The PDK used here is IHP SG13G2 with a modified .lib file: the timing, capacitance and power values were changed, while the .lef, .gds and wire RC files are unchanged. All results below are for the modified .lib, and differ from what the original PDK gives.

File: config.mk
export PLATFORM = ihp-sg13g2
export DESIGN_NAME = andrewm_uart_to_parallel
export DESIGN_NICKNAME = d
export VERILOG_FILES = /design/src/rtl/andrewm_uart_to_parallel.sv
export SDC_FILE = /design/constraint.sdc
export NUM_CORES = 1
export LEC_CHECK = 0
export BUFFER_PORTS_ARGS = -buffer_cell sg13g2_buf_4
export CAP_MARGIN = 20
export CORE_MARGIN = 25
export CORE_UTILIZATION = 25
export DETAILED_ROUTE_END_ITERATION = 8
export HOLD_SLACK_MARGIN = 0.1
export LIB_FILES = /design/modified/sg13g2_stdcell_typ_1p20V_25C.lib
export PLACE_DENSITY = 0.42
export SLEW_MARGIN = 20
export SYNTH_ARGS = -nofsm -noshare
export SYNTH_HDL_FRONTEND = slang
export SYNTH_SLANG_ARGS = --single-unit
File: constraint.sdc
create_clock -name clk -period 2.64 [get_ports clk]
set_input_delay 0.528 -clock clk [delete_from_list [all_inputs] [get_ports clk]]
set_output_delay 0.528 -clock clk [all_outputs]
set_load 0.01 [all_outputs]
File: src/rtl/andrewm_uart_to_parallel.sv
// UART 8N1 receiver: two-flop synchronised rx, mid-bit sampling, LSB first.
// The received byte is held under a valid/ack handshake; framing and overrun errors are sticky flags.
module andrewm_uart_to_parallel #(
  parameter int CLKS_PER_BIT = 256,
  parameter int HALF_BIT     = CLKS_PER_BIT / 2
) (
  input  logic       clk,
  input  logic       reset,
  input  logic       rx,
  input  logic       rd_ack,
  input  logic       err_clr,
  output logic [7:0] data_out,
  output logic       data_valid,
  output logic       frame_err,
  output logic       overrun,
  output logic       busy
);

  localparam int CNT_W = (CLKS_PER_BIT > 2) ? $clog2(CLKS_PER_BIT) : 1;
  localparam logic [CNT_W-1:0] HALF_LOAD = CNT_W'(HALF_BIT - 1);
  localparam logic [CNT_W-1:0] FULL_LOAD = CNT_W'(CLKS_PER_BIT - 1);

  typedef enum logic [2:0] {IDLE, START, DATA, STOP, WAIT_HIGH} state_t;

  state_t           state, state_nxt;
  logic [CNT_W-1:0] cnt, cnt_nxt;
  logic [2:0]       bit_idx, bit_idx_nxt;
  logic [7:0]       shreg, shreg_nxt;
  logic             rx_p0, rx_s;
  logic             load_byte, set_fe, set_ov;
  logic             tick;

  assign tick = (cnt == '0);
  assign busy = (state != IDLE);

  always_comb begin
    state_nxt   = state;
    cnt_nxt     = cnt;
    bit_idx_nxt = bit_idx;
    shreg_nxt   = shreg;
    load_byte   = 1'b0;
    set_fe      = 1'b0;
    set_ov      = 1'b0;
    case (state)
      IDLE: begin
        if (!rx_s) begin
          state_nxt = START;
          cnt_nxt   = HALF_LOAD;
        end
      end
      START: begin
        if (!tick) begin
          cnt_nxt = cnt - 1'b1;
        end else if (rx_s) begin
          state_nxt = IDLE;
        end else begin
          state_nxt   = DATA;
          cnt_nxt     = FULL_LOAD;
          bit_idx_nxt = 3'd0;
        end
      end
      DATA: begin
        if (!tick) begin
          cnt_nxt = cnt - 1'b1;
        end else begin
          shreg_nxt   = {rx_s, shreg[7:1]};
          cnt_nxt     = FULL_LOAD;
          bit_idx_nxt = bit_idx + 1'b1;
          if (bit_idx == 3'd7) state_nxt = STOP;
        end
      end
      STOP: begin
        if (!tick) begin
          cnt_nxt = cnt - 1'b1;
        end else if (rx_s) begin
          state_nxt = IDLE;
          // A same-cycle ack frees the holding register for the new byte.
          if (!data_valid || rd_ack) load_byte = 1'b1;
          else                       set_ov    = 1'b1;
        end else begin
          set_fe    = 1'b1;
          state_nxt = WAIT_HIGH;
        end
      end
      WAIT_HIGH: begin
        if (rx_s) state_nxt = IDLE;
      end
      default: state_nxt = IDLE;
    endcase
  end

  // Synchroniser stage and FSM/datapath registers
  always_ff @(posedge clk or negedge reset) begin
    if (!reset) begin
      rx_p0      <= 1'b1;
      rx_s       <= 1'b1;
      state      <= IDLE;
      cnt        <= '0;
      bit_idx    <= 3'd0;
      shreg      <= 8'h00;
      data_out   <= 8'h00;
      data_valid <= 1'b0;
      frame_err  <= 1'b0;
      overrun    <= 1'b0;
    end else begin
      rx_p0      <= rx;
      rx_s       <= rx_p0;
      state      <= state_nxt;
      cnt        <= cnt_nxt;
      bit_idx    <= bit_idx_nxt;
      shreg      <= shreg_nxt;
      if (load_byte) data_out <= shreg;
      data_valid <= load_byte | (data_valid & ~rd_ack);
      frame_err  <= set_fe | (frame_err & ~err_clr);
      overrun    <= set_ov | (overrun & ~err_clr);
    end
  end

endmodule

File: ihp-sg13g2_excerpts/config.mk
# Some lines of ihp-sg13g2/config.mk
# A value set with ?= is a default, which the design's own settings replace.
export DONT_USE_CELLS += \
sg13g2_lgcp_1 \
sg13g2_sighold \
sg13g2_slgcp_1 \
sg13g2_dfrbp_2
export IO_PLACER_V ?= Metal2
export IO_PLACER_H ?= Metal3
export CORE_MARGIN ?= 17.5
export PLACE_DENSITY ?= 0.65
export MIN_ROUTING_LAYER    ?= Metal2
export MAX_ROUTING_LAYER    ?= Metal5
File: ihp-sg13g2_excerpts/tech.lef
# Some lines of ihp-sg13g2/lef/sg13g2_tech.lef
LAYER Metal2
  TYPE ROUTING ;
  DIRECTION VERTICAL ;
  PITCH 0.48 ;
  WIDTH 0.20 ;
END Metal2
LAYER Metal3
  TYPE ROUTING ;
  DIRECTION HORIZONTAL ;
  PITCH 0.42 ;
  WIDTH 0.20 ;
END Metal3
LAYER Metal4
  TYPE ROUTING ;
  DIRECTION VERTICAL ;
  PITCH 0.48 ;
  WIDTH 0.20 ;
END Metal4
LAYER Metal5
  TYPE ROUTING ;
  DIRECTION HORIZONTAL ;
  PITCH 0.42 ;
  WIDTH 0.20 ;
END Metal5
# Some lines of ihp-sg13g2/lef/sg13g2_stdcell.lef
SITE CoreSite
  CLASS CORE ;
  SIZE 0.48 BY 3.78 ;
END CoreSite
File: ihp-sg13g2_excerpts/setRC.tcl
# Some lines of ihp-sg13g2/setRC.tcl
# kohm/um and pF/um, for estimates until the routed wires are extracted.
set_layer_rc -layer Metal2 -resistance 2.53519E-03 -capacitance 1.69121E-04
set_layer_rc -layer Metal3 -resistance 1.54329E-03 -capacitance 1.82832E-04
set_layer_rc -layer Metal4 -resistance 6.31424E-04 -capacitance 1.66454E-04
set_layer_rc -layer Metal5 -resistance 6.84051E-04 -capacitance 8.57431E-05
set_wire_rc -signal -resistance 2.07259E-03 -capacitance 1.73072E-04
set_wire_rc -clock -resistance 2.48603E-03 -capacitance 1.44812E-04
File: ihp-sg13g2_excerpts/modified/cells.lib
/* modified .lib: these are not the original PDK's values */
/* An excerpt, not the whole library; the values are the modified ones that the flow read. It holds,
   for a selection of cell families, the type with the most total area after synthesis (run 1). It
   also covers part of the worst setup path after synthesis (run 1). Delay tables are given for some
   arcs of that path, cut to the rows and columns near its slews and loads. Where several tables fit
   an arc's edges, the slowest sets its delay; tables that set no delay on this path are left out.
   The other tables are samples, cut to their first index points. Everything else is left out. */
/* /design/modified/sg13g2_stdcell_typ_1p20V_25C.lib (modified) */
library (sg13g2_stdcell_typ_1p20V_25C) {
  delay_model : table_lookup;
  capacitive_load_unit (1,pf);
  leakage_power_unit : "1pW";
  time_unit : "1ns";
  voltage_unit : "1V";
  nom_voltage : 1.2;
  power_lut_template (POWER_7x7ds1) {
    variable_1 : input_transition_time;
    variable_2 : total_output_net_capacitance;
  }
  lu_table_template (TIMING_DELAY_7x7ds1) {
    variable_1 : input_net_transition;
    variable_2 : total_output_net_capacitance;
  }
  power_lut_template (passive_POWER_7x1ds1) {
    variable_1 : input_transition_time;
  }
  cell (sg13g2_a21oi_1) {
    area : 9.072;
    cell_leakage_power : 88.1473;
    pin (Y) {
      direction : "output";
      function : "!((A1*A2)+B1)";
      max_capacitance : 0.3;
      timing () {
        related_pin : "A1";
        timing_sense : negative_unate;
        timing_type : combinational;
        cell_rise (TIMING_DELAY_7x7ds1) {
          index_1 ("0.0186, 0.0966");
          index_2 ("0.001, 0.0234, 0.039");
          values ( \
            "0.0619215, 0.235888, 0.354732", \
            "0.0958951, 0.278734, 0.398137" \
          );
        }
      }
    }
    pin (A1) {
      direction : "input";
      capacitance : 0.00322489;
    }
    pin (A2) {
      direction : "input";
      capacitance : 0.00326295;
    }
    pin (B1) {
      direction : "input";
      capacitance : 0.00307977;
    }
  }
  cell (sg13g2_and3_1) {
    area : 12.7008;
    cell_leakage_power : 120.263;
    pin (X) {
      direction : "output";
      function : "(A*B*C)";
      max_capacitance : 0.3;
      timing () {
        related_pin : "A";
        timing_sense : positive_unate;
        timing_type : combinational;
        cell_rise (TIMING_DELAY_7x7ds1) {
          index_1 ("0.0186, 0.0966, 0.174");
          index_2 ("0.001, 0.0234");
          values ( \
            "0.142942, 0.263158", \
            "0.193503, 0.314531", \
            "0.23031, 0.353778" \
          );
        }
      }
    }
    pin (A) {
      direction : "input";
      capacitance : 0.00225679;
    }
    pin (B) {
      direction : "input";
      capacitance : 0.00223782;
    }
    pin (C) {
      direction : "input";
      capacitance : 0.00224501;
    }
  }
  cell (sg13g2_buf_1) {
    area : 7.2576;
    cell_leakage_power : 43.0236;
    pin (X) {
      direction : "output";
      function : "A";
      max_capacitance : 0.3;
    }
    pin (A) {
      direction : "input";
      capacitance : 0.00239919;
    }
  }
  cell (sg13g2_buf_2) {
    area : 9.072;
    pin (X) {
      direction : "output";
      function : "A";
      max_capacitance : 0.6;
      timing () {
        related_pin : "A";
        timing_sense : positive_unate;
        timing_type : combinational;
        cell_rise (TIMING_DELAY_7x7ds1) {
          index_1 ("0.174, 0.3294, 0.6408");
          index_2 ("0.0468, 0.078");
          values ( \
            "0.316112, 0.388794", \
            "0.38133, 0.452828", \
            "0.477663, 0.548411" \
          );
        }
      }
    }
    pin (A) {
      direction : "input";
      capacitance : 0.00277642;
    }
  }
  cell (sg13g2_dfrbpq_1) {
    area : 48.9888;
    cell_leakage_power : 331.835;
    pin (Q) {
      direction : "output";
      function : "IQ";
      max_capacitance : 0.3;
      timing () {
        related_pin : "CLK";
        timing_sense : non_unate;
        timing_type : rising_edge;
        cell_fall (TIMING_DELAY_7x7ds1) {
          index_1 ("0.0186, 0.0966, 0.174");
          index_2 ("0.0234, 0.039");
          values ( \
            "0.313677, 0.365596", \
            "0.370279, 0.422404", \
            "0.40816, 0.460229" \
          );
        }
      }
    }
    pin (CLK) {
      direction : "input";
      capacitance : 0.00337901;
      internal_power () {
        rise_power (passive_POWER_7x1ds1) {
          index_1 ("0.0186, 0.0966");
          values ( \
            "0.0135876, 0.0131124" \
          );
        }
      }
    }
    pin (D) {
      direction : "input";
      capacitance : 0.00173194;
    }
    pin (RESET_B) {
      direction : "input";
      capacitance : 0.00620573;
    }
    ff (IQ,IQN) {
      clear : "RESET_B'";
      clocked_on : "CLK";
      next_state : "D";
    }
  }
  cell (sg13g2_inv_1) {
    area : 5.4432;
    cell_leakage_power : 27.7214;
    pin (Y) {
      direction : "output";
      function : "!(A)";
      max_capacitance : 0.3;
      timing () {
        related_pin : "A";
        timing_sense : negative_unate;
        timing_type : combinational;
        cell_rise (TIMING_DELAY_7x7ds1) {
          index_1 ("0.0186, 0.0966");
          index_2 ("0.001, 0.0234");
          values ( \
            "0.0401012, 0.165549", \
            "0.0776751, 0.248389" \
          );
        }
      }
    }
    pin (A) {
      direction : "input";
      capacitance : 0.00335492;
    }
  }
  cell (sg13g2_mux2_1) {
    area : 18.144;
    cell_leakage_power : 130.56;
    pin (X) {
      direction : "output";
      function : "(!S*A0)+(S*A1)";
      max_capacitance : 0.3;
      timing () {
        related_pin : "S";
        timing_sense : negative_unate;
        timing_type : combinational;
        when : "(A0 * !A1)";
        cell_fall (TIMING_DELAY_7x7ds1) {
          index_1 ("0.174, 0.3294");
          index_2 ("0.001, 0.0234");
          values ( \
            "0.293764, 0.393913", \
            "0.340149, 0.44044" \
          );
        }
      }
      internal_power () {
        related_pin : "S";
        rise_power (POWER_7x7ds1) {
          index_1 ("0.0186, 0.0966");
          index_2 ("0.001, 0.0234, 0.039");
          values ( \
            "0.00789679, 0.00822791, 0.00825184", \
            "0.00781732, 0.00813166, 0.00818246" \
          );
        }
      }
    }
    pin (A0) {
      direction : "input";
      capacitance : 0.00328105;
    }
    pin (A1) {
      direction : "input";
      capacitance : 0.00340384;
    }
    pin (S) {
      direction : "input";
      capacitance : 0.00595937;
    }
  }
  cell (sg13g2_nand2b_1) {
    area : 9.072;
    cell_leakage_power : 102.894;
    pin (Y) {
      direction : "output";
      function : "!(!A_N*B)";
      max_capacitance : 0.3;
      timing () {
        related_pin : "A_N";
        timing_sense : positive_unate;
        timing_type : combinational;
        cell_rise (TIMING_DELAY_7x7ds1) {
          index_1 ("0.0186, 0.0966, 0.174");
          index_2 ("0.001, 0.0234, 0.039");
          values ( \
            "0.0786557, 0.17752, 0.243237", \
            "0.129016, 0.228742, 0.294741", \
            "0.160777, 0.261416, 0.327311" \
          );
        }
      }
    }
    pin (A_N) {
      direction : "input";
      capacitance : 0.00217491;
    }
    pin (B) {
      direction : "input";
      capacitance : 0.00293461;
    }
  }
  cell (sg13g2_nor2_1) {
    area : 7.2576;
    cell_leakage_power : 47.2664;
    pin (Y) {
      direction : "output";
      function : "!(A+B)";
      max_capacitance : 0.3;
    }
    pin (A) {
      direction : "input";
      capacitance : 0.00383126;
    }
    pin (B) {
      direction : "input";
      capacitance : 0.00367802;
    }
  }
  cell (sg13g2_nor4_2) {
    area : 21.7728;
    pin (Y) {
      direction : "output";
      function : "!(A+B+C+D)";
      max_capacitance : 0.6;
      timing () {
        related_pin : "B";
        timing_sense : negative_unate;
        timing_type : combinational;
        cell_rise (TIMING_DELAY_7x7ds1) {
          index_1 ("0.0966, 0.174");
          index_2 ("0.001, 0.0468");
          values ( \
            "0.233236, 0.721997", \
            "0.262463, 0.759581" \
          );
        }
      }
    }
    pin (A) {
      direction : "input";
      capacitance : 0.00725619;
    }
    pin (B) {
      direction : "input";
      capacitance : 0.00720362;
    }
    pin (C) {
      direction : "input";
      capacitance : 0.0071468;
    }
    pin (D) {
      direction : "input";
      capacitance : 0.0069728;
    }
  }
  cell (sg13g2_o21ai_1) {
    area : 9.072;
    cell_leakage_power : 101.312;
    pin (Y) {
      direction : "output";
      function : "!((A1+A2)*B1)";
      max_capacitance : 0.3;
      timing () {
        related_pin : "A1";
        timing_sense : negative_unate;
        timing_type : combinational;
        cell_rise (TIMING_DELAY_7x7ds1) {
          index_1 ("0.0186, 0.0966, 0.174");
          index_2 ("0.001, 0.0234, 0.039");
          values ( \
            "0.0701836, 0.234808, 0.347533", \
            "0.100116, 0.268834, 0.381856", \
            "0.119578, 0.297953, 0.411389" \
          );
        }
      }
      internal_power () {
        related_pin : "B1";
        rise_power (POWER_7x7ds1) {
          index_1 ("0.0186, 0.0966, 0.174");
          index_2 ("0.001, 0.0234, 0.039");
          values ( \
            "0.00138091, 0.00179967, 0.00179346", \
            "0.00125586, 0.00160722, 0.00163899", \
            "0.00137676, 0.00148926, 0.00160045" \
          );
        }
      }
    }
    pin (A1) {
      direction : "input";
      capacitance : 0.00421444;
    }
    pin (A2) {
      direction : "input";
      capacitance : 0.00417575;
    }
    pin (B1) {
      direction : "input";
      capacitance : 0.00401204;
    }
  }
  cell (sg13g2_or4_1) {
    area : 14.5152;
    cell_leakage_power : 58.3312;
    pin (X) {
      direction : "output";
      function : "(A+B+C+D)";
      max_capacitance : 0.3;
      timing () {
        related_pin : "A";
        timing_sense : positive_unate;
        timing_type : combinational;
        cell_fall (TIMING_DELAY_7x7ds1) {
          index_1 ("0.0966, 0.174, 0.3294");
          index_2 ("0.001, 0.0234, 0.039");
          values ( \
            "0.303889, 0.428222, 0.48797", \
            "0.330901, 0.456129, 0.515373", \
            "0.371194, 0.4995, 0.559778" \
          );
        }
      }
    }
    pin (A) {
      direction : "input";
      capacitance : 0.00256197;
    }
    pin (B) {
      direction : "input";
      capacitance : 0.00247218;
    }
    pin (C) {
      direction : "input";
      capacitance : 0.00243975;
    }
    pin (D) {
      direction : "input";
      capacitance : 0.00235847;
    }
  }
}
The following results are with the modified .lib, not the original.
# [The excerpt's cells in the synthesized netlist (run 1)]
[synth_cells_by_type] cell_type="dfrbpq_1" count=35 area_um2=1714.6
[synth_cells_by_type] cell_type="mux2_1" count=16 area_um2=290.3
[synth_cells_by_type] cell_type="o21ai_1" count=13 area_um2=117.9
[synth_cells_by_type] cell_type="a21oi_1" count=10 area_um2=90.7
[synth_cells_by_type] cell_type="nor2_1" count=9 area_um2=65.3
[synth_cells_by_type] cell_type="nand2b_1" count=7 area_um2=63.5
[synth_cells_by_type] cell_type="inv_1" count=9 area_um2=49.0
[synth_cells_by_type] cell_type="nor4_2" count=2 area_um2=43.5
[synth_cells_by_type] cell_type="or4_1" count=2 area_um2=29.0
[synth_cells_by_type] cell_type="and3_1" count=2 area_um2=25.4
[synth_cells_by_type] cell_type="buf_1" count=2 area_um2=14.5
[synth_cells_by_type] cell_type="buf_2" count=1 area_um2=9.1
[synth_cells_by_type] cell_type="other types (16)" count=34 area_um2=371.9
[synth_cells_by_type] cell_type="total" count=142 area_um2=2884.8

# [Slew, load and delay along the worst setup path after synthesis (run 1)]
# No wires, ideal clock.
[synth_launch] kind="reg2reg" launch_clock_arrival_ns=0.0000
[synth_path_arcs] cell_type="dfrbpq_1" pins="CLK -> Q" edges="rise -> fall" input_transition_ns=0.0000 load_cap_pF=0.0250 cell_delay_ns=0.3054
[synth_path_arcs] cell_type="or4_1" pins="A -> X" edges="fall -> fall" input_transition_ns=0.1250 load_cap_pF=0.0220 cell_delay_ns=0.4308
[synth_path_arcs] cell_type="nor4_2" pins="B -> Y" edges="fall -> rise" input_transition_ns=0.1469 load_cap_pF=0.0058 cell_delay_ns=0.3043
[synth_path_arcs] cell_type="buf_2" pins="A -> X" edges="rise -> rise" input_transition_ns=0.2313 load_cap_pF=0.0525 cell_delay_ns=0.3534
[synth_path_arcs] cell_type="mux2_1" pins="S -> X" edges="rise -> fall" input_transition_ns=0.1954 load_cap_pF=0.0017 cell_delay_ns=0.3035
[synth_capture] arrival_time_ns=1.6973 required_time_ns=2.4474 slack_ns=0.7501

The following results are with the modified .lib, not the original.
==> results of run 1 <==
## cell families after synthesis
group | share of synthesized area, %
AOI/OAI and AO/OA | 10.3
buffers and inverters | 3.02
DFF | 59.4
muxes | 10.1
and+or+nand+nor | 17.2
## sequential cells by signal, indices dropped and copies added, names as in the netlist
register / flops
rx_p0: 1
rx_s: 1
shreg: 8
data_valid: 1
bit_idx: 3
cnt: 8
state: 3
overrun: 1
data_out: 8
frame_err: 1
## layer usage
metal | global-route usage, % | vias to the layer above | routed length [µm]
Metal3 | 4.80 | 9 | 2010
Metal4 | 0 | 0 | 35
Metal1 | - | 603 | -
Metal5 | 0 | - | 0
Metal2 | 6.27 | 477 | 2390
## where the power goes
part           internal [mW]  switching [mW]  total (mW)
clock                  0.138           0.136       0.274
sequential             0.971          0.0576        1.03
combinational         0.0659          0.0917       0.158
total                   1.17           0.285        1.46
## cell usage after synthesis
master	count
mux2_1	16
o21ai_1	13
nor3_1	5
or3_1	2
a221oi_1	2
buf_4	1
nand3_1	1
nor2_2	1
nor2_1	9
a21oi_1	10
and2_1	2
buf_1	2
inv_1	9
or4_1	2
nor2b_1	2
or2_1	2
and3_1	2
nor4_1	1
nor4_2	2
buf_2	1
nor3_2	1
nand3b_1	5
a21o_1	3
a22oi_1	2
nand4_1	1
nand2_1	3
dfrbpq_1	35
nand2b_1	7
## final cells by class
type | count | area (µm²) | area share [%]
Clock buffer | 9 | 131 | 3.95
Clock inverter | 5 | 27.2 | 0.822
Inverter | 9 | 49.0 | 1.48
Multi-Input combinational cell | 94 | 1080 | 32.7
Sequential cell | 35 | 1710 | 51.8
Timing Repair Buffer | 26 | 305 | 9.21
## through the flow
stage	total power [mW]	utilization, %	worst slack [ps]	cell area (µm²)	hold WS [ps]
after floorplan	1.15	-	750	2880	281
after global placement	1.20	27.9	405	3150	287
after detailed placement	1.20	27.9	365	3150	284
after CTS	1.47	29.3	340	3310	306
after global routing	1.52	29.3	195	3310	272
final	1.46	29.3	373	3310	316
## final timing paths
check,slack [ps],cells past startpoint,startpoint,to
worst max-delay path,370,5,cnt[0],data_out[6]
worst min-delay path,320,0,rx_p0,rx_s
worst max register to register,370,5,cnt[0],data_out[6]
worst min register to register,320,0,rx_p0,rx_s
max in group asynchronous,1570,2,reset,bit_idx[1]
min in group asynchronous,460,1,reset,cnt[2]
## worst register-to-register path: stages, from the launching register on
cell and delay, ps:
dfrbpq_1 370, or4_1 460, nor3_2 370, nand3b_1 210, buf_1 370, mux2_1 300
==> metrics.txt, run 1 <==
Final Hold Fails 0; Critical Path AT between 2000 and 2500 ps; CORE AREA about 11000 µm²; CTS root buffer buf_4; Ports 17; Critical Path Fanout Max 8; status completed; Post-Syn Instances ~140; Die Span X 157 µm; Final Critical Period 2270 ps; Slew @ Worst Pin around 450 ps; final setup vio count 0; antenna violations before repair 0; yosys warns 1; final setup skew 7.78 ps; Inst Count DP 164; Max Slew Vio Count 0; slew margin rel. between 80 and 90%; top cell type's share of synthesized area 59.4%; Initial Utilization between 20 and 30%; sequential cell area fraction in the yosys report 59.4%; H-tree Lvls 3; final net count 180; postcts setup bufs 0; fraction of layout cells with a size suffix above 1 approximately 16%; Fillers 765; Netlist Area Pre-Place 2880 µm²; maximum VDD drop 2.57 mV; vias in the first global route about 1100; # DRC 0; via/cell ratio 6.12; commonest non-fill, non-tap cell in the layout dfrbpq_1; HP Class flop to flop; cts hold-fix bufs 0; Layout area overhead 14.7%; Mapped Nets around 150; pins over their fanout limit 0; max cap viols 0; Fin Setup TNS 0 ps; Yosys top cell by area dfrbpq_1; iteration count of the initial detailed-routing pass 4; Antenna diodes 0; CTS buffer count 9; CTS tree built; Resize count post-CTS 0; drt initial violations 28; P per Cell Area 441 nW/µm²; Die ar. 24800 µm²; Total GRT Usage approximately 2.7%; post-DP HPWL ~3400 µm; WP buf/inv 1; routed via count around 1100; WL final approximately 4400 µm; row count 28; Max Clk Rate 0.441 GHz; ranking of synthesized cells by area dfrbpq_1 59%, mux2_1 10%, o21ai_1 4.1%; CTS Buffer Depth 2; Largest stage delay, worst path 460 ps; synthesized area per cell about 20 µm²; GRT overflow 0; clock sinks 35; clock latency at the later pin of the worst-skew pair 410 ps; synthesized flop and latch total 35; critical path endpoint category flop; Slowest cell on crit path or4_1; Worst-path clk slew 70 ps; overall die height 157 µm; Setup crit start kind flop; critical path required time 2870 ps; global-route wire length before repair 7190 µm; CP delay by family, top simple AND/OR/NAND/NOR gates; tap cells 0; ANT nets after route 0; most frequent cells in the layout 35 x dfrbpq_1, 25 x buf_4, 16 x mux2_1; port bufs 16; Avg WL per Cell 24.9 µm; CP Cell Sequence or4_1, nor3_2, nand3b_1, buf_1, mux2_1; worst setup path class flop to flop; largest net degree at the start of global routing 9; period utilisation layout about 86%; leakage power figure 372 nW; GP Congestion about 0.49; RSZ-0062 raised after global routing false; fin cells between 150 and 200; distinct cell type count of the synthesized netlist 28
Power figures use the tool's default switching activity.
==> run 2: changes to the inputs <==
- RECOVER_POWER: not set -> 50
The following results are with the modified .lib, not the original.
==> run 2 against run 1 <==
Critical path depth stayed put. Sequential share of layout area is 0.11 points higher. Worst setup slack stayed put. Register-to-register slack hardly changed. Largest power group unchanged.
==> metrics.txt, run 2 (synthesis results as in run 1) <==
status completed; Antenna diodes 0 (unchanged); Die Span X 157 µm (unchanged); final setup vio count 0 (unchanged); antenna violations before repair 0 (unchanged); worst setup path class flop to flop; postcts setup bufs 0 (unchanged); via/cell ratio 6.11 (about the same); leakage power figure 372 nW (about the same); CTS root buffer buf_4; Slew @ Worst Pin 447 ps (unchanged); # DRC 0 (unchanged); ANT nets after route 0 (unchanged); drt initial violations 31 (+11%); Worst-path clk slew 70 ps (about the same); Avg WL per Cell 25.0 µm (+0.18%); row count 28 (unchanged); clock sinks 35 (unchanged); pins over their fanout limit 0 (unchanged); setup ws final 373 ps (unchanged); Critical Path AT 2490 ps (about the same); critical path endpoint category flop; final net count 180 (unchanged); Setup crit start kind flop; Layout area overhead 14.5%; Max Slew Vio Count 0 (unchanged); Fillers 766 (+0.13%); largest net degree at the start of global routing 9 (unchanged); Total GRT Usage 2.73% (unchanged); P per Cell Area 442 nW/µm² (+0.17%); H-tree Lvls 3 (unchanged); CORE AREA 11300 µm² (unchanged); final setup skew 7.78 ps (-0.000660 ps); pre-CTS WS 365 ps (unchanged); vias in the first global route 1110 (unchanged); GRT overflow 0 (unchanged); commonest non-fill, non-tap cell in the layout dfrbpq_1; Ports 17 (unchanged); maximum VDD drop 2.58 mV (+0.58%); port bufs 16 (unchanged); CTS tree built; Initial Utilization 25.6% (unchanged); Fin Setup TNS 0 ps (unchanged); CTS buffer count 9 (unchanged); max cap viols 0 (unchanged); iteration count of the initial detailed-routing pass 4 (unchanged); fraction of layout cells with a size suffix above 1 12.9% (-3.4 points); slew margin rel. 82.2% (unchanged); Final Critical Period 2270 ps (unchanged); critical path required time 2870 ps (about the same); global-route wire length before repair 7190 µm (unchanged); most frequent cells in the layout 35 x dfrbpq_1, 19 x buf_4, 16 x mux2_1; Resize count post-CTS 0 (unchanged); cts hold-fix bufs 0 (unchanged); period utilisation layout 85.9% (unchanged); Max Clk Rate 0.441 GHz (unchanged); CTS Buffer Depth 2 (unchanged); GP Congestion 0.492 (unchanged); tap cells 0 (unchanged); Critical Path Fanout Max 8 (unchanged); WL final 4450 µm (+0.18%); overall die height 157 µm (unchanged); Die ar. 24800 µm² (unchanged); HP Class flop to flop; top flop regs cnt (8), data_out (8), shreg (8); Final Hold Fails 0 (unchanged); clock latency at the later pin of the worst-skew pair 410 ps (about the same); routed via count 1088 (-0.092%); RSZ-0062 raised after global routing false; post-DP HPWL 3420 µm (unchanged)
==> run 2: where the power goes <==
group	switching, mW	total [mW]	internal (mW)
logic	0.0917	0.157	0.0652
registers	0.0576	1.03	0.971
clock network	0.136	0.274	0.138
total	0.285	1.46	1.17
==> run 2: worst paths after layout <==
path | start | endpoint | slack, ps | cells after the start
worst max-delay path | cnt[0] | data_out[6] | 370 | 5
worst min-delay path | rx_p0 | rx_s | 320 | 0
worst max register to register | cnt[0] | data_out[6] | 370 | 5
worst min register to register | rx_p0 | rx_s | 320 | 0
max in group asynchronous | reset | bit_idx[1] | 1380 | 2
min in group asynchronous | reset | cnt[2] | 650 | 1
==> run 2: layout make-up <==
class | count | area (µm²) | share of cell area, %
flip-flops and latches | 35 | 1710 | 51.9
multi-input cells | 94 | 1080 | 32.8
repair buffers | 26 | 298 | 9.01
clock buffers | 9 | 131 | 3.96
inverters | 9 | 49.0 | 1.48
clock inverters | 5 | 27.2 | 0.824
==> run 2: worst max-delay path, cell delays in order, from the launching register on <==
cell	delay, ps
dfrbpq_1	370
or4_1	460
nor3_2	370
nand3b_1	210
buf_1	370
mux2_1	300
==> run 2: through the flow <==
stage               cell area, µm²  power, mW  hold slack (ps)  instances  utilization [%]
floorplan                     2880       1.15              281        142                -
global placement              3150       1.20              287        164             27.9
detailed placement            3150       1.20              284        164             27.9
CTS                           3310       1.47              306        178             29.3
global route                  3300       1.52              332        178             29.3
finish                        3300       1.46              316        178             29.3
==> run 2: per-layer routing <==
metal   global-route usage [%]  vias to the layer above  wire (µm)
Metal5                       0                        -          0
Metal1                       -                      603          -
Metal3                    4.80                        9       2010
Metal4                       0                        0         35
Metal2                    6.27                      476       2400
==> run 3: changes to the inputs <==
- CELL_PAD_IN_SITES_DETAIL_PLACEMENT: not set -> 1
- CELL_PAD_IN_SITES_GLOBAL_PLACEMENT: not set -> 1
- PLACE_DENSITY: 0.42 -> 0.48
The following results are with the modified .lib, not the original.
==> run 3 against run 2 <==
Cell count grew 0.56%. Clock skew grew 5.1 ps. Routed wire length grew 15%. Critical path depth shrank 1. Flip-flop and latch count is the same. Sequential power is essentially flat. Power grew 1.1%. Sequential share of layout area shrank 0.14 points. Clock-buffer cell count is the same. Global-route usage grew 0.34 points. Critical path type unchanged. Highest routed layer unchanged.
==> metrics.txt, run 3 (synthesis results as in run 1) <==
Worst setup startpoint cnt[0]; vias in the first global route 1263 (+14%); worst hold slack 320 ps (+4.23 ps); cts hold-fix bufs 0 (unchanged); most frequent cells in the layout 35 x dfrbpq_1, 19 x buf_4, 16 x mux2_1; Critical Path AT 2570 ps (+80 ps); Fillers 808 (+5.5%); Antenna diodes 0 (unchanged); max cap viols 0 (unchanged); # DRC 0 (unchanged); CORE AREA 11300 µm² (unchanged); Setup crit start kind flop; total power 1.48 mW (+1.1%); DRT Metal2 WL 2870 µm (+20%); largest net degree at the start of global routing 9 (unchanged); clock power share 19.3% (+0.5 points); Die ar. 24800 µm² (unchanged); Max Clk Rate 0.429 GHz (-2.7%); overall die height 157 µm (unchanged); CTS root buffer buf_4; global-route wire length before repair 8020 µm (+12%); Max Slew Vio Count 0 (unchanged); Layout area overhead 14.8%; P per Cell Area 446 nW/µm² (+0.85%); clock sinks 35 (unchanged); sequential power share 69.6% (-0.9 points); slew margin rel. 80.9% (-1.3 points); leakage power figure 361 nW (-3.0%); Final Critical Period 2330 ps (+63.6 ps); Metal3 wire length 2210 µm (+9.7%); Slew @ Worst Pin 479 ps (+32.5 ps); worst setup path class flop to flop; clock latency at the later pin of the worst-skew pair 420 ps (about the same); Comb pwr share 11.1% (+0.3 points); CP endpoint shreg[2]; H-tree Lvls 3 (unchanged); HP Class flop to flop; GRT overflow 0 (unchanged); ANT nets after route 0 (unchanged); min-delay src rx_p0; CTS Buffer Depth 2 (unchanged); GP Congestion 0.497 (+0.87%); Critical Path Fanout Max 8 (unchanged); FF-to-FF path depth 4 (-1); via/cell ratio 6.40 (+4.7%); final setup vio count 0 (unchanged); Total GRT Usage 3.07% (+0.34 points); CTS buffer count 9 (unchanged); WL final 5110 µm (+15%); Avg WL per Cell 28.5 µm (+14%); final net count 181 (+0.56%); critical path endpoint category flop; status completed; total net switching power 0.301 mW (+5.7%); Die Span X 157 µm (unchanged); RSZ-0062 raised after global routing false; P_int 1.17 mW (about the same); routed via count 1146 (+5.3%); antenna violations before repair 0 (unchanged); row count 28 (unchanged); Resize count post-CTS 0 (unchanged); Initial Utilization 25.6% (unchanged); Net Sw Frac 20.4% (+0.88 points); drt initial violations 34 (+9.7%); tap cells 0 (unchanged); iteration count of the initial detailed-routing pass 4 (unchanged); postcts setup bufs 0 (unchanged); post-DP HPWL 3920 µm (+15%); period utilisation layout 88.3% (+2.4 points); worst r2r src cnt[0]; reg2reg setup slack 310 ps (-60 ps); worst reg2reg path endpoint shreg[2]; critical path required time 2880 ps (about the same); fraction of layout cells with a size suffix above 1 13.4% (+0.49 points); commonest non-fill, non-tap cell in the layout dfrbpq_1; final setup skew 12.9 ps (+5.12 ps); maximum VDD drop 1.93 mV (-25%); Worst-path clk slew 80 ps (about the same); Fin Setup TNS 0 ps (unchanged); port bufs 16 (unchanged); CTS tree built; Final Hold Fails 0 (unchanged); pins over their fanout limit 0 (unchanged); Layout Utilization 29.4% (+0.080 points); Ports 17 (unchanged); top flop regs cnt (8), data_out (8), shreg (8); Metal4 wire len 27 µm (-23%)
[run 3: cell types whose count changed in the layout (fill, tap and decap cells not counted)]
cell / delta
buf_2: +1
[run 3: metrics by stage]
stage               cell area [µm²]  std cells  worst slack, ps
floorplan                      2880        142              750
global placement               3160        165              375
detailed placement             3160        165              315
CTS                            3320        179              268
global route                   3310        179              145
finish                         3310        179              309
[run 3: area by class of cell]
class                           count  area (µm²)  area share (%)
Clock buffer                        9         131            3.95
Clock inverter                      5        27.2           0.822
Inverter                            9        49.0            1.48
Multi-Input combinational cell     94        1080            32.7
Sequential cell                    35        1710            51.8
Timing Repair Buffer               27         307            9.26
[run 3: worst max-delay path: stages (launching register included)]
cell and delay (ps):
dfrbpq_1 390, or4_1 470, nor4_2 510, buf_2 450, mux2_1 320
[run 3: worst min path at each step]
stage,to,slack (ps),cells after the start
2_1_floorplan,rx_s,280,0
6_report,rx_s,320,0
5_1_grt,rx_s,340,0
4_1_cts,rx_p0,300,2
3_5_place_dp,rx_s,290,0
3_3_place_gp,rx_s,280,0
[run 3: routing by layer]
metal	GRT usage, %	vias to the layer above	part of all wire, %
Metal1	-	605	-
Metal2	7.64	537	56
Metal3	4.93	4	43
Metal5	0	-	0
Metal4	0	0	0.53
[run 3: power groups by stage]
stage / registers (mW) / clock network [mW] / logic [mW]
after global placement: 1.04 / 0 / 0.161
after global routing: 1.03 / 0.317 / 0.185
final: 1.03 / 0.285 / 0.163
after CTS: 1.03 / 0.292 / 0.166
after floorplan: 1.03 / 0 / 0.116
after detailed placement: 1.05 / 0 / 0.166
